==> src/rtl/cpu_sequencer_if.sv <==
// Handshake bundle between the MU0 sequencer and its surroundings
// (instruction memory, accumulator flags, decoder).
interface cpu_sequencer_if #(parameter int INSTR_CNT_W = 16);
  logic                   run;
  logic [15:0]            mem_q;
  logic                   acc_neg;
  logic                   acc_zero;
  logic                   FETCH;
  logic                   EXEC1;
  logic                   EXEC2;
  logic [15:0]            IR;
  logic [3:0]             OP;
  logic                   jump_taken;
  logic                   halted;
  logic                   illegal;
  logic [INSTR_CNT_W-1:0] instr_count;

  modport master (
    output run, mem_q, acc_neg, acc_zero,
    input  FETCH, EXEC1, EXEC2, IR, OP, jump_taken, halted, illegal, instr_count
  );

  modport slave (
    input  run, mem_q, acc_neg, acc_zero,
    output FETCH, EXEC1, EXEC2, IR, OP, jump_taken, halted, illegal, instr_count
  );
endinterface

==> src/rtl/cpu_sequencer.sv <==
// MU0 control-state generator: FETCH/EXEC1/EXEC2 phase strobes, IR latch,
// jump evaluation, STP halt, illegal-opcode flag and retired-instruction count.
module cpu_sequencer #(
    parameter int          INSTR_CNT_W = 16,
    parameter logic [15:0] EXEC2_MASK  = 16'h0001,
    parameter logic [3:0]  LAST_OPCODE = 4'hA
) (
    input logic            clk,
    input logic            rst_n,
    cpu_sequencer_if.slave bus
);

    typedef enum logic [2:0] {IDLE, S_FETCH, S_EXEC1, S_EXEC2, HALT} state_t;

    localparam logic [3:0] OP_JMP = 4'h4;
    localparam logic [3:0] OP_JMI = 4'h5;
    localparam logic [3:0] OP_JEQ = 4'h6;
    localparam logic [3:0] OP_STP = 4'h7;

    state_t     state;
    logic [3:0] op;
    logic       op_illegal;
    logic       needs_exec2;

    assign op          = bus.IR[15:12];
    assign op_illegal  = (op > LAST_OPCODE);
    // Illegal opcodes always run as a single-EXEC1 NOP, whatever the mask says.
    assign needs_exec2 = EXEC2_MASK[op] && !op_illegal;

    assign bus.OP         = op;
    assign bus.illegal    = bus.EXEC1 && op_illegal;
    assign bus.jump_taken = bus.EXEC1 && ((op == OP_JMP) ||
                                          (op == OP_JMI && bus.acc_neg) ||
                                          (op == OP_JEQ && bus.acc_zero));

    // Strobes are loaded with the decode of the next state so they stay
    // registered and one-hot with the state register.
    always_ff @(posedge clk) begin
        if (!rst_n) begin
            state           <= IDLE;
            bus.FETCH       <= 1'b0;
            bus.EXEC1       <= 1'b0;
            bus.EXEC2       <= 1'b0;
            bus.IR          <= '0;
            bus.halted      <= 1'b0;
            bus.instr_count <= '0;
        end else begin
            bus.FETCH <= 1'b0;
            bus.EXEC1 <= 1'b0;
            bus.EXEC2 <= 1'b0;
            case (state)
                IDLE: begin
                    if (bus.run) begin
                        state     <= S_FETCH;
                        bus.FETCH <= 1'b1;
                    end
                end
                S_FETCH: begin
                    bus.IR    <= bus.mem_q;
                    state     <= S_EXEC1;
                    bus.EXEC1 <= 1'b1;
                end
                S_EXEC1: begin
                    if (op == OP_STP) begin
                        state           <= HALT;
                        bus.halted      <= 1'b1;
                        bus.instr_count <= bus.instr_count + INSTR_CNT_W'(1);
                    end else if (needs_exec2) begin
                        state     <= S_EXEC2;
                        bus.EXEC2 <= 1'b1;
                    end else begin
                        bus.instr_count <= bus.instr_count + INSTR_CNT_W'(1);
                        if (bus.run) begin
                            state     <= S_FETCH;
                            bus.FETCH <= 1'b1;
                        end else begin
                            state <= IDLE;
                        end
                    end
                end
                S_EXEC2: begin
                    bus.instr_count <= bus.instr_count + INSTR_CNT_W'(1);
                    if (bus.run) begin
                        state     <= S_FETCH;
                        bus.FETCH <= 1'b1;
                    end else begin
                        state <= IDLE;
                    end
                end
                HALT: begin
                    if (!bus.run) begin
                        state      <= IDLE;
                        bus.halted <= 1'b0;
                    end
                end
                default: begin
                    state      <= IDLE;
                    bus.halted <= 1'b0;
                end
            endcase
        end
    end

endmodule
==> src/flat_wrapper.sv <==
// flat-port wrapper written by rule: the top's interface ports become plain ports
module cpu_sequencer_flat 
#(
    parameter int          INSTR_CNT_W = 16,
    parameter logic [15:0] EXEC2_MASK  = 16'h0001,
    parameter logic [3:0]  LAST_OPCODE = 4'hA
)
  (clk, rst_n, bus_run, bus_mem_q, bus_acc_neg, bus_acc_zero, bus_FETCH, bus_EXEC1, bus_EXEC2, bus_IR, bus_OP, bus_jump_taken, bus_halted, bus_illegal, bus_instr_count);
  cpu_sequencer_if #(.INSTR_CNT_W(INSTR_CNT_W)) bus_i ();
  input logic clk;
  input logic rst_n;
  input wire logic [$bits(bus_i.run)-1:0] bus_run;
  input wire logic [$bits(bus_i.mem_q)-1:0] bus_mem_q;
  input wire logic [$bits(bus_i.acc_neg)-1:0] bus_acc_neg;
  input wire logic [$bits(bus_i.acc_zero)-1:0] bus_acc_zero;
  output wire logic [$bits(bus_i.FETCH)-1:0] bus_FETCH;
  output wire logic [$bits(bus_i.EXEC1)-1:0] bus_EXEC1;
  output wire logic [$bits(bus_i.EXEC2)-1:0] bus_EXEC2;
  output wire logic [$bits(bus_i.IR)-1:0] bus_IR;
  output wire logic [$bits(bus_i.OP)-1:0] bus_OP;
  output wire logic [$bits(bus_i.jump_taken)-1:0] bus_jump_taken;
  output wire logic [$bits(bus_i.halted)-1:0] bus_halted;
  output wire logic [$bits(bus_i.illegal)-1:0] bus_illegal;
  output wire logic [$bits(bus_i.instr_count)-1:0] bus_instr_count;
  assign bus_i.run = bus_run;
  assign bus_i.mem_q = bus_mem_q;
  assign bus_i.acc_neg = bus_acc_neg;
  assign bus_i.acc_zero = bus_acc_zero;
  assign bus_FETCH = bus_i.FETCH;
  assign bus_EXEC1 = bus_i.EXEC1;
  assign bus_EXEC2 = bus_i.EXEC2;
  assign bus_IR = bus_i.IR;
  assign bus_OP = bus_i.OP;
  assign bus_jump_taken = bus_i.jump_taken;
  assign bus_halted = bus_i.halted;
  assign bus_illegal = bus_i.illegal;
  assign bus_instr_count = bus_i.instr_count;
  cpu_sequencer #(.INSTR_CNT_W(INSTR_CNT_W), .EXEC2_MASK(EXEC2_MASK), .LAST_OPCODE(LAST_OPCODE)) u_core (.clk(clk), .rst_n(rst_n), .bus(bus_i));
endmodule
==> config.mk <==
export PLATFORM = asap7
export DESIGN_NAME = cpu_sequencer_flat
export DESIGN_NICKNAME = d
export VERILOG_FILES = /design/src/rtl/cpu_sequencer_if.sv /design/src/rtl/cpu_sequencer.sv /design/src/flat_wrapper.sv
export SDC_FILE = /design/constraint.sdc
export NUM_CORES = 1
export LEC_CHECK = 0
export BUFFER_PORTS_ARGS = -buffer_cell BUFx2_ASAP7_75t_R
export CAP_MARGIN = 40
export CORE_MARGIN = 0.5
export CORE_UTILIZATION = 25
export CORNER = TC
export CTS_CLUSTER_SIZE = 20
export DETAILED_ROUTE_END_ITERATION = 12
export PLACE_DENSITY = 0.5
export SLEW_MARGIN = 15
export SYNTH_ARGS = -nofsm -noshare
export SYNTH_HDL_FRONTEND = slang
export SYNTH_SLANG_ARGS = --single-unit
==> constraint.sdc <==
# times in ps, capacitances in fF
create_clock -name clk -period 310 [get_ports clk]
set_clock_uncertainty 20 [all_clocks]
set_input_delay 46.5 -clock clk [delete_from_list [all_inputs] [get_ports clk]]
set_output_delay 46.5 -clock clk [all_outputs]
set_load 5 [all_outputs]
==> impl_metrics.toml, run 1 <==
[critical_path]
crit_end = "bus_jump_taken"
r2r_cells = 5
r2r-end = "u_core.bus.instr_count[10]$_SDFFE_PN0P_"
crit_path_start = "u_core.bus.IR[13]$_SDFFE_PN0P_"
cp_cell_sequence = "BUFx3 -> OA21x2 -> AO21x1 -> AND4x1 -> BUFx2"
cp-end-kind = "output port"
cpMaxStageDelayCell = "DFFHQNx1"
path_max_fanout = 4
critical_path_class = "register to output port"
cp.required_ps = 244
critPathArrivalTime_ps = 233
worstSetupStartpointType = "register"
slowest_delay_ps = 61
worstReg2RegStart = "u_core.bus.instr_count[2]$_SDFFE_PN0P_"
r2r_slack_ps = 14

[timing]
rsz0062_at_grt = "false"
setup-violations-final = 0
relSlewSlack_pct = 63.9
min_period_ps = 299
worst_pin_slew_ps = 116
final.setup.tns_ps = 0
slew_violations = 0
fin_crit_sh_pct = 96.5
max_freq_ghz = 3.34
finalHoldViolCount = 0

[global_routing]
track_usage_pct = 5.13
grt_pass1_wl_um = 827
grt_overflow = 0
first_global_vias = 1910
grt_max_degree = 33

[floorplan]
dieHeight_um = 11.3
initial_core_util_pct = 25.4
die_w_um = 11.3
coreArea_um2 = 105
num_rows = 38
boundaryPins = 63
die_area_um2 = 128

[final_layout]
drive_above_1_share_pct = 50.0
multi_input_area_um2 = 12.3
antenna_cells = 0
layoutNonFillerInstCount = 360
syn2layout_area_growth_pct = 28.9
layout.nets = 304
fillers = 533
register_area_um2 = 11.7

[drt]
vias = 1979
via_per_inst = 5.50
routedWlPerCell_um = 1.41
drc = 0
routed_wl_um = 506
ant_nets = 0
drt_iter0_markers = 61
firstDrtPassIters = 2

[status]
status = "complete, no violations"

[hold_path]
hp-class = "input port to register"

[power]
power_density_nw_per_um2 = 9270
leakagePower_nw = 33.6
ir_drop_mv = 2.12

[clock_tree]
worstSkewPairLatency_ps = 53
cts_buffer_depth = 2
ctsResizeCount = 0
cts_tree = "built"
clock_sinks = 40
htreeDepth = 2
cts_buffers = 5
clk_pin_slew_ps = 36
cts_root_buffer = "BUFx2"

[place]
placed_cells = 350
io_buffer_count = 62
gp_congestion = 0.515
dp_hpwl_um = 390

[synth]
synthesis.nets = 233
netlist_area_um2 = 26.7
yosysUniqueCellTypes = 23
yosysSeqAreaShare_pct = 43.7
synthCells = 212
syn_area_per_cell_um2 = 0.126
ys_ff_latch = 40
yosys_warnings = 1

[job]
cap_violations = 0
synthesized netlist by cell type, drive strengths merged:
cell | number | area share (%)
OA31 | 1 | 0.82
XNOR2 | 6 | 3.8
OR5 | 2 | 0.87
INV | 41 | 6.7
BUF | 13 | 3.5
AO21 | 2 | 0.66
AND2 | 9 | 3.6
AND4 | 3 | 1.1
AND3 | 15 | 5.0
NOR2 | 2 | 0.66
OA211 | 18 | 7.9
DFFHQN | 40 | 44
AOI21 | 1 | 0.44
OAI21 | 8 | 3.5
OA21 | 5 | 1.9
OR3 | 10 | 3.3
MAJ | 1 | 0.49
OR4 | 10 | 3.8
OR2 | 20 | 6.6
NAND2 | 5 | 1.6
cell families (layout without fill, tap and decap cells):
kind of cell | Yosys count | in the layout | synth area share (%)
xor gates and xnor gates | 6 | 6 | 3.82
buffers and inverters | 54 | 126 | 10.3
and+or+nand+nor | 76 | 76 | 26.5
adders and majority gates | 1 | 1 | 0.492
AOI/OAI and AO/OA | 35 | 35 | 15.2
DFF | 40 | 40 | 43.7
worst min-delay path by stage:
stage                                                       start                                       to  slack, ps  cells past startpoint
after global placement    u_core.bus.instr_count[14]$_SDFFE_PN0P_  u_core.bus.instr_count[14]$_SDFFE_PN0P_         50                      2
after global routing                                      bus_run              u_core.bus.FETCH$_SDFF_PN0_          6                      3
after floorplan                                           bus_run              u_core.bus.FETCH$_SDFF_PN0_         28                      1
after CTS                                                 bus_run              u_core.bus.FETCH$_SDFF_PN0_          6                      3
after detailed placement  u_core.bus.instr_count[12]$_SDFFE_PN0P_  u_core.bus.instr_count[12]$_SDFFE_PN0P_         49                      2
final                                                     bus_run              u_core.bus.FETCH$_SDFF_PN0_          9                      3
state kept, by name, summed over array words and instances, names as in the netlist, named ones only:
| register | cells |
|---|---|
| u_core.state | 3 |
| u_core.bus.FETCH | 1 |
| u_core.bus.EXEC1 | 1 |
| u_core.bus.EXEC2 | 1 |
| u_core.bus.IR | 16 |
| u_core.bus.halted | 1 |
| u_core.bus.instr_count | 16 |
metrics by stage:
step | cell area [um^2] | total power [mW] | util [%] | worst slack [ps] | hold slack [ps]
global route | 34.4 | 0.330 | 32.7 | 1.81 | 6.11
floorplan | 26.7 | 0.231 | - | 14.4 | 28.4
finish | 34.4 | 0.319 | 32.7 | 11.0 | 8.93
global placement | 33.6 | 0.249 | 31.9 | 18.4 | 49.6
CTS | 34.3 | 0.322 | 32.6 | 3.45 | 6.45
detailed placement | 33.6 | 0.249 | 31.9 | 17.1 | 49.3
placed cells by master, fill, tap and decap left out, types with 6 or more instances in the layout:
master / netlist / final
AND3x1: 14 / 14
OR2x2: 20 / 20
OR4x1: 10 / 10
DFFHQNx1: 40 / 40
BUFx3: 0 / 14
OAI21x1: 8 / 8
INVx1: 41 / 41
BUFx2: 13 / 70
OA211x2: 18 / 18
AND2x2: 6 / 6
OR3x1: 10 / 10
final cells by class:
type	instances	area share, %
multi-input combinational	118	35.7
timing repair buffer	77	16.9
sequential	40	33.9
inverter	41	5.21
clock buffer	8	1.82
tap	76	6.44
worst max-delay path, delay by kind of cell, from the launching register on:
kind                   cells  cell delay [ps]
buffers and inverters      2               52
AND/OR/NAND/NOR            1               30
flip-flops                 1               61
AO/OA/AOI/OAI              2               36
power by group:
group | total, mW | leakage, nW | switching [mW] | internal, mW
combinational | 0.0740 | 24.1 | 0.0419 | 0.0320
clock | 0.0762 | 0.614 | 0.0476 | 0.0286
sequential | 0.169 | 8.88 | 0.00436 | 0.164
timing repair:
action	CTS	global route
endpoints found under the hold margin	1	0
setup buffers	0	1
hold buffers	1	0
setup endpoints to repair	0	1
layer usage:
layer | track usage (%) | wire, um | up-vias
M2 | 11.6 | 221 | 1013
M7 | 0 | 0 | -
M5 | 1.46 | 15 | 0
M3 | 10.1 | 235 | 100
M6 | 0 | 0 | 0
M1 | - | - | 829
M4 | 1.87 | 33 | 37
(Power assumes the default switching activity.)
==> run 2: changes to the inputs <==
--- a/config.mk
+++ b/config.mk
@@ -13,6 +13,7 @@
 export CTS_CLUSTER_SIZE = 20
 export DETAILED_ROUTE_END_ITERATION = 12
 export PLACE_DENSITY = 0.5
+export SETUP_SLACK_MARGIN = 50.0
 export SLEW_MARGIN = 15
 export SYNTH_ARGS = -nofsm -noshare
 export SYNTH_HDL_FRONTEND = slang
==> impl_metrics.toml, run 2 (same netlist as run 1, synthesis figures left out) <==
[clock_tree]
worstSkewPairLatency_ps = 54
clk_pin_slew_ps = 39
cts_buffer_depth = 2
clock_sinks = 40
htreeDepth = 2
cts_tree = "built"
cts_buffers = 5
cts_root_buffer = "BUFx2"

[timing]
worst_pin_slew_ps = 98.6
finalHoldViolCount = 0
layout_setup_ws_ps = 16.4
max_freq_ghz = 3.41
min_period_ps = 294
fin_crit_sh_pct = 94.7
final.setup.tns_ps = 0
rsz0062_at_grt = "true"
relSlewSlack_pct = 69.2
hold_ws_ps = 7.17
setup-violations-final = 0
slew_violations = 0

[critical_path]
cpMaxStageDelayCell = "DFFHQNx1"
cp.required_ps = 244
critPathArrivalTime_ps = 227
cp-end-kind = "output port"
crit_family = "flip-flops"
critPathBufInv = 2
cp_cell_sequence = "BUFx3 -> OA21x2 -> AO21x1 -> AND4x1 -> BUFx3"
slowest_delay_ps = 61
cp_common_cell = "BUFx3"
worstSetupStartpointType = "register"
critical_path_class = "register to output port"
path_max_fanout = 3

[global_routing]
grt_max_degree = 31
m2_usage_pct = 12.1
grt_util_m3_pct = 10.1
first_global_vias = 1933
grt_busiest_layer = "M2"
grt_overflow = 0
track_usage_pct = 5.22
grt_pass1_wl_um = 834
m4_usage_pct = 2.06

[place]
dp_slack_ps = 20.5
dp_hpwl_um = 388
placed_cells = 351
io_buffer_count = 62
gp_congestion = 0.515
post_dp_cell_area_um2 = 33.8

[power]
p_sw_share_pct = 29.7
power_uw = 341
leakagePower_nw = 37.8
p_int_uw = 240
power_density_nw_per_um2 = 9350
ir_drop_mv = 2.20
seqPwrFrac_pct = 49.5
p_sw_uw = 101
combPwrFrac_pct = 25.4
pwr-share-clk_pct = 25.1

[floorplan]
die_w_um = 11.3
dieHeight_um = 11.3
boundaryPins = 63
initial_core_util_pct = 25.4
coreArea_um2 = 105
die_area_um2 = 128
num_rows = 38

[final_layout]
layoutNonFillerInstCount = 371
utilization_pct = 34.6
antenna_cells = 0
drive_above_1_share_pct = 55.3
layout_commonest_cell = "BUFx2"
layout.nets = 315
final_cell_mix = "62 x BUFx2, 40 x DFFHQNx1, 35 x INVx1, 25 x BUFx3"
syn2layout_area_growth_pct = 36.5
fin_area_um2 = 36.5
reg_top3 = "u_core.bus.IR (16), u_core.bus.instr_count (16), u_core.state (3)"

[status]
status = "complete, no violations"

[drt]
via_per_inst = 5.47
routedWlPerCell_um = 1.42
drc = 0
firstDrtPassIters = 2
drt_iter0_markers = 31
ant_nets = 0
routed_wl_um = 527
vias = 2031

[job]
cap_violations = 0

[hold_path]
hp-class = "input port to register"
## run 2: layer usage
metal	wire length, um	up-vias
M1	-	855
M2	225	1057
M3	245	87
M4	41	32
M5	15	0
M6	0	0
M7	0	-
## run 2: worst paths after layout
kind                                                        startpoint                                      to  slack (ps)  cells past startpoint
worst max-delay path                    u_core.bus.IR[13]$_SDFFE_PN0P_                          bus_jump_taken          16                      5
worst min-delay path                                           bus_run             u_core.bus.FETCH$_SDFF_PN0_           7                      3
worst max register to register          u_core.bus.IR[13]$_SDFFE_PN0P_  u_core.bus.instr_count[2]$_SDFFE_PN0P_          22                      6
worst min register to register  u_core.bus.instr_count[4]$_SDFFE_PN0P_  u_core.bus.instr_count[5]$_SDFFE_PN0P_          47                      2
## run 2: layout make-up
class                   count  area (um^2)
clock buffers               7        0.642
flip-flops and latches     40         11.7
well taps                  76         2.22
inverters                  41         1.90
fillers                   568         68.8
repair buffers             87         7.14
multi-input cells         119         12.8
clock inverters             1       0.0729
## run 2: timing repair
item | in CTS | in global routing
cloned | 1 | 0
setup buffers | 6 | 4
pin swaps | 7 | 6
hold buffers | 1 | 0
hold endpoints to repair | 1 | 0
resized for setup | 12 | 15
setup endpoints to repair | 21 | 40
## run 2: power groups by stage
stage	registers (mW)	clock network, mW	logic (mW)
final	0.169	0.0855	0.0865
after floorplan	0.177	0	0.0559
after global placement	0.176	0	0.0738
after detailed placement	0.176	0	0.0739
after global routing	0.169	0.0924	0.0906
after CTS	0.169	0.0878	0.0825
## run 2: worst min-delay path, cell delays in order
cell,delay [ps]
BUFx2,15
BUFx2,22
AND3x1,16
==> run 3: changes to the inputs <==
--- a/config.mk
+++ b/config.mk
@@ -10,6 +10,7 @@
 export CORE_MARGIN = 0.5
 export CORE_UTILIZATION = 25
 export CORNER = TC
+export CTS_BUF_LIST = BUFx4_ASAP7_75t_R
 export CTS_CLUSTER_SIZE = 20
 export DETAILED_ROUTE_END_ITERATION = 12
 export PLACE_DENSITY = 0.5
==> impl_metrics.toml, run 3 (same netlist as run 1, synthesis figures left out) <==
[status]
status = "complete, no violations"

[critical_path]
cp.required_ps = 244
worstSetupStartpointType = "register"
worstReg2RegStart = "u_core.bus.IR[13]$_SDFFE_PN0P_"
critPathBufInv = 2
slowest_delay_ps = 57
crit_family = "flip-flops"
critPathArrivalTime_ps = 225
r2r-end = "u_core.bus.instr_count[2]$_SDFFE_PN0P_"
cp_cell_sequence = "BUFx3 -> OA21x2 -> AO21x1 -> AND4x1 -> BUFx3"
cp_common_cell = "BUFx3"
r2r_slack_ps = 27
path_max_fanout = 3
r2r_cells = 6
critical_path_class = "register to output port"
cpMaxStageDelayCell = "DFFHQNx1"
cp-end-kind = "output port"

[timing]
relSlewSlack_pct = 68.7
rsz0062_at_grt = "true"
min_period_ps = 292
setup-violations-final = 0
max_freq_ghz = 3.43
finalHoldViolCount = 0
final.setup.tns_ps = 0
slew_violations = 0
worst_pin_slew_ps = 100
fin_crit_sh_pct = 94.1

[clock_tree]
cts_tree = "built"
worstSkewPairLatency_ps = 56
htreeDepth = 2
clock_sinks = 40
cts_buffers = 5
cts_root_buffer = "BUFx4"
cts_buffer_depth = 2
clk_pin_slew_ps = 25

[power]
power_density_nw_per_um2 = 9430
leakagePower_nw = 37.9
ir_drop_mv = 2.37

[drt]
wl_m3_um = 243
routed_wl_um = 526
routedWlPerCell_um = 1.42
wl_m4_um = 42
drt_iter0_markers = 30
drc = 0
wl_m2_um = 225
vias = 2041
via_per_inst = 5.50
firstDrtPassIters = 2
ant_nets = 0

[floorplan]
die_area_um2 = 128
initial_core_util_pct = 25.4
boundaryPins = 63
num_rows = 38
coreArea_um2 = 105
die_w_um = 11.3
dieHeight_um = 11.3

[final_layout]
final_cell_mix = "56 x BUFx2, 40 x DFFHQNx1, 35 x INVx1, 25 x BUFx3"
register_area_um2 = 11.7
layout.nets = 315
multi_input_area_um2 = 12.8
antenna_cells = 0
syn2layout_area_growth_pct = 36.6
layout_commonest_cell = "BUFx2"
reg_top3 = "u_core.bus.IR (16), u_core.bus.instr_count (16), u_core.state (3)"
fillers = 570
drive_above_1_share_pct = 55.3
fin_area_um2 = 36.5

[place]
dp_hpwl_um = 388
post_dp_cell_area_um2 = 33.8
gp_congestion = 0.515
io_buffer_count = 62

[job]
cap_violations = 0

[hold_path]
hp-start = "bus_run"
hold_end = "u_core.bus.FETCH$_SDFF_PN0_"
hp-class = "input port to register"
hold_depth = 3

[global_routing]
first_global_vias = 1935
grt_max_degree = 31
track_usage_pct = 5.22
grt_pass1_wl_um = 833
grt_overflow = 0
run 3: cell count changes in the layout (fill, tap and decap cells not counted):
cell / change
BUFx10: -1
BUFx2: -6
BUFx4: +6
INVx2: +1
run 3: layout make-up:
class                   count  area share [%]
repair buffers             87            19.6
multi-input cells         119            35.1
flip-flops and latches     40            32.0
clock inverters             2           0.360
inverters                  41            5.20
clock buffers               6            1.68
well taps                  76            6.08
run 3: power by group:
group | internal, mW | switching (mW) | total [mW]
Combinational | 0.0411 | 0.0454 | 0.0865
Clock | 0.0371 | 0.0511 | 0.0882
Sequential | 0.165 | 0.00459 | 0.169
run 3: worst register-to-register path: cells and delay by family (launching register included):
kind / cells / stage delay [ps]
simple gates: 2 / 66
buf+inv: 1 / 24
xor+xnor: 1 / 33
flops: 1 / 56
compound gates: 2 / 73
run 3: how the worst max path moves through the flow:
stage,from,endpoint,cells after the start
after floorplan,u_core.bus.instr_count[0]$_SDFFE_PN0P_,u_core.bus.instr_count[10]$_SDFFE_PN0P_,5
after global placement,u_core.bus.IR[12]$_SDFFE_PN0P_,u_core.bus.instr_count[2]$_SDFFE_PN0P_,5
after detailed placement,u_core.bus.IR[12]$_SDFFE_PN0P_,u_core.bus.instr_count[2]$_SDFFE_PN0P_,5
after CTS,u_core.bus.IR[13]$_SDFFE_PN0P_,bus_jump_taken,5
after global routing,u_core.bus.IR[13]$_SDFFE_PN0P_,bus_jump_taken,5
final,u_core.bus.IR[13]$_SDFFE_PN0P_,bus_jump_taken,5
run 3: timing repair:
action	4_1_cts	5_1_grt
cloned	1	0
setup buffers	6	4
hold buffers	1	0
pin swaps	7	7
setup endpoints to repair	21	36
gates resized for setup	12	15
hold endpoints to repair	1	0
run 3: layer usage:
layer,vias to the layer above,share of wire (%),global-route usage (%)
M1,856,-,-
M7,-,0,0
M5,0,2.9,1.26
M6,0,0,0
M2,1058,43,12.0
M3,95,46,10.1
M4,32,8.0,2.06
run 3: through the flow:
stage               cells  util (%)  total power [mW]  hold slack, ps  worst slack, ps
detailed placement    351      32.1             0.250            49.5             20.5
finish                371      34.7             0.344            8.30             18.4
global route          371      34.7             0.356            7.14             11.6
floorplan             212         -             0.233            28.4             23.6
CTS                   367      33.8             0.342            8.33             16.7
global placement      351      32.1             0.250            49.1             23.6
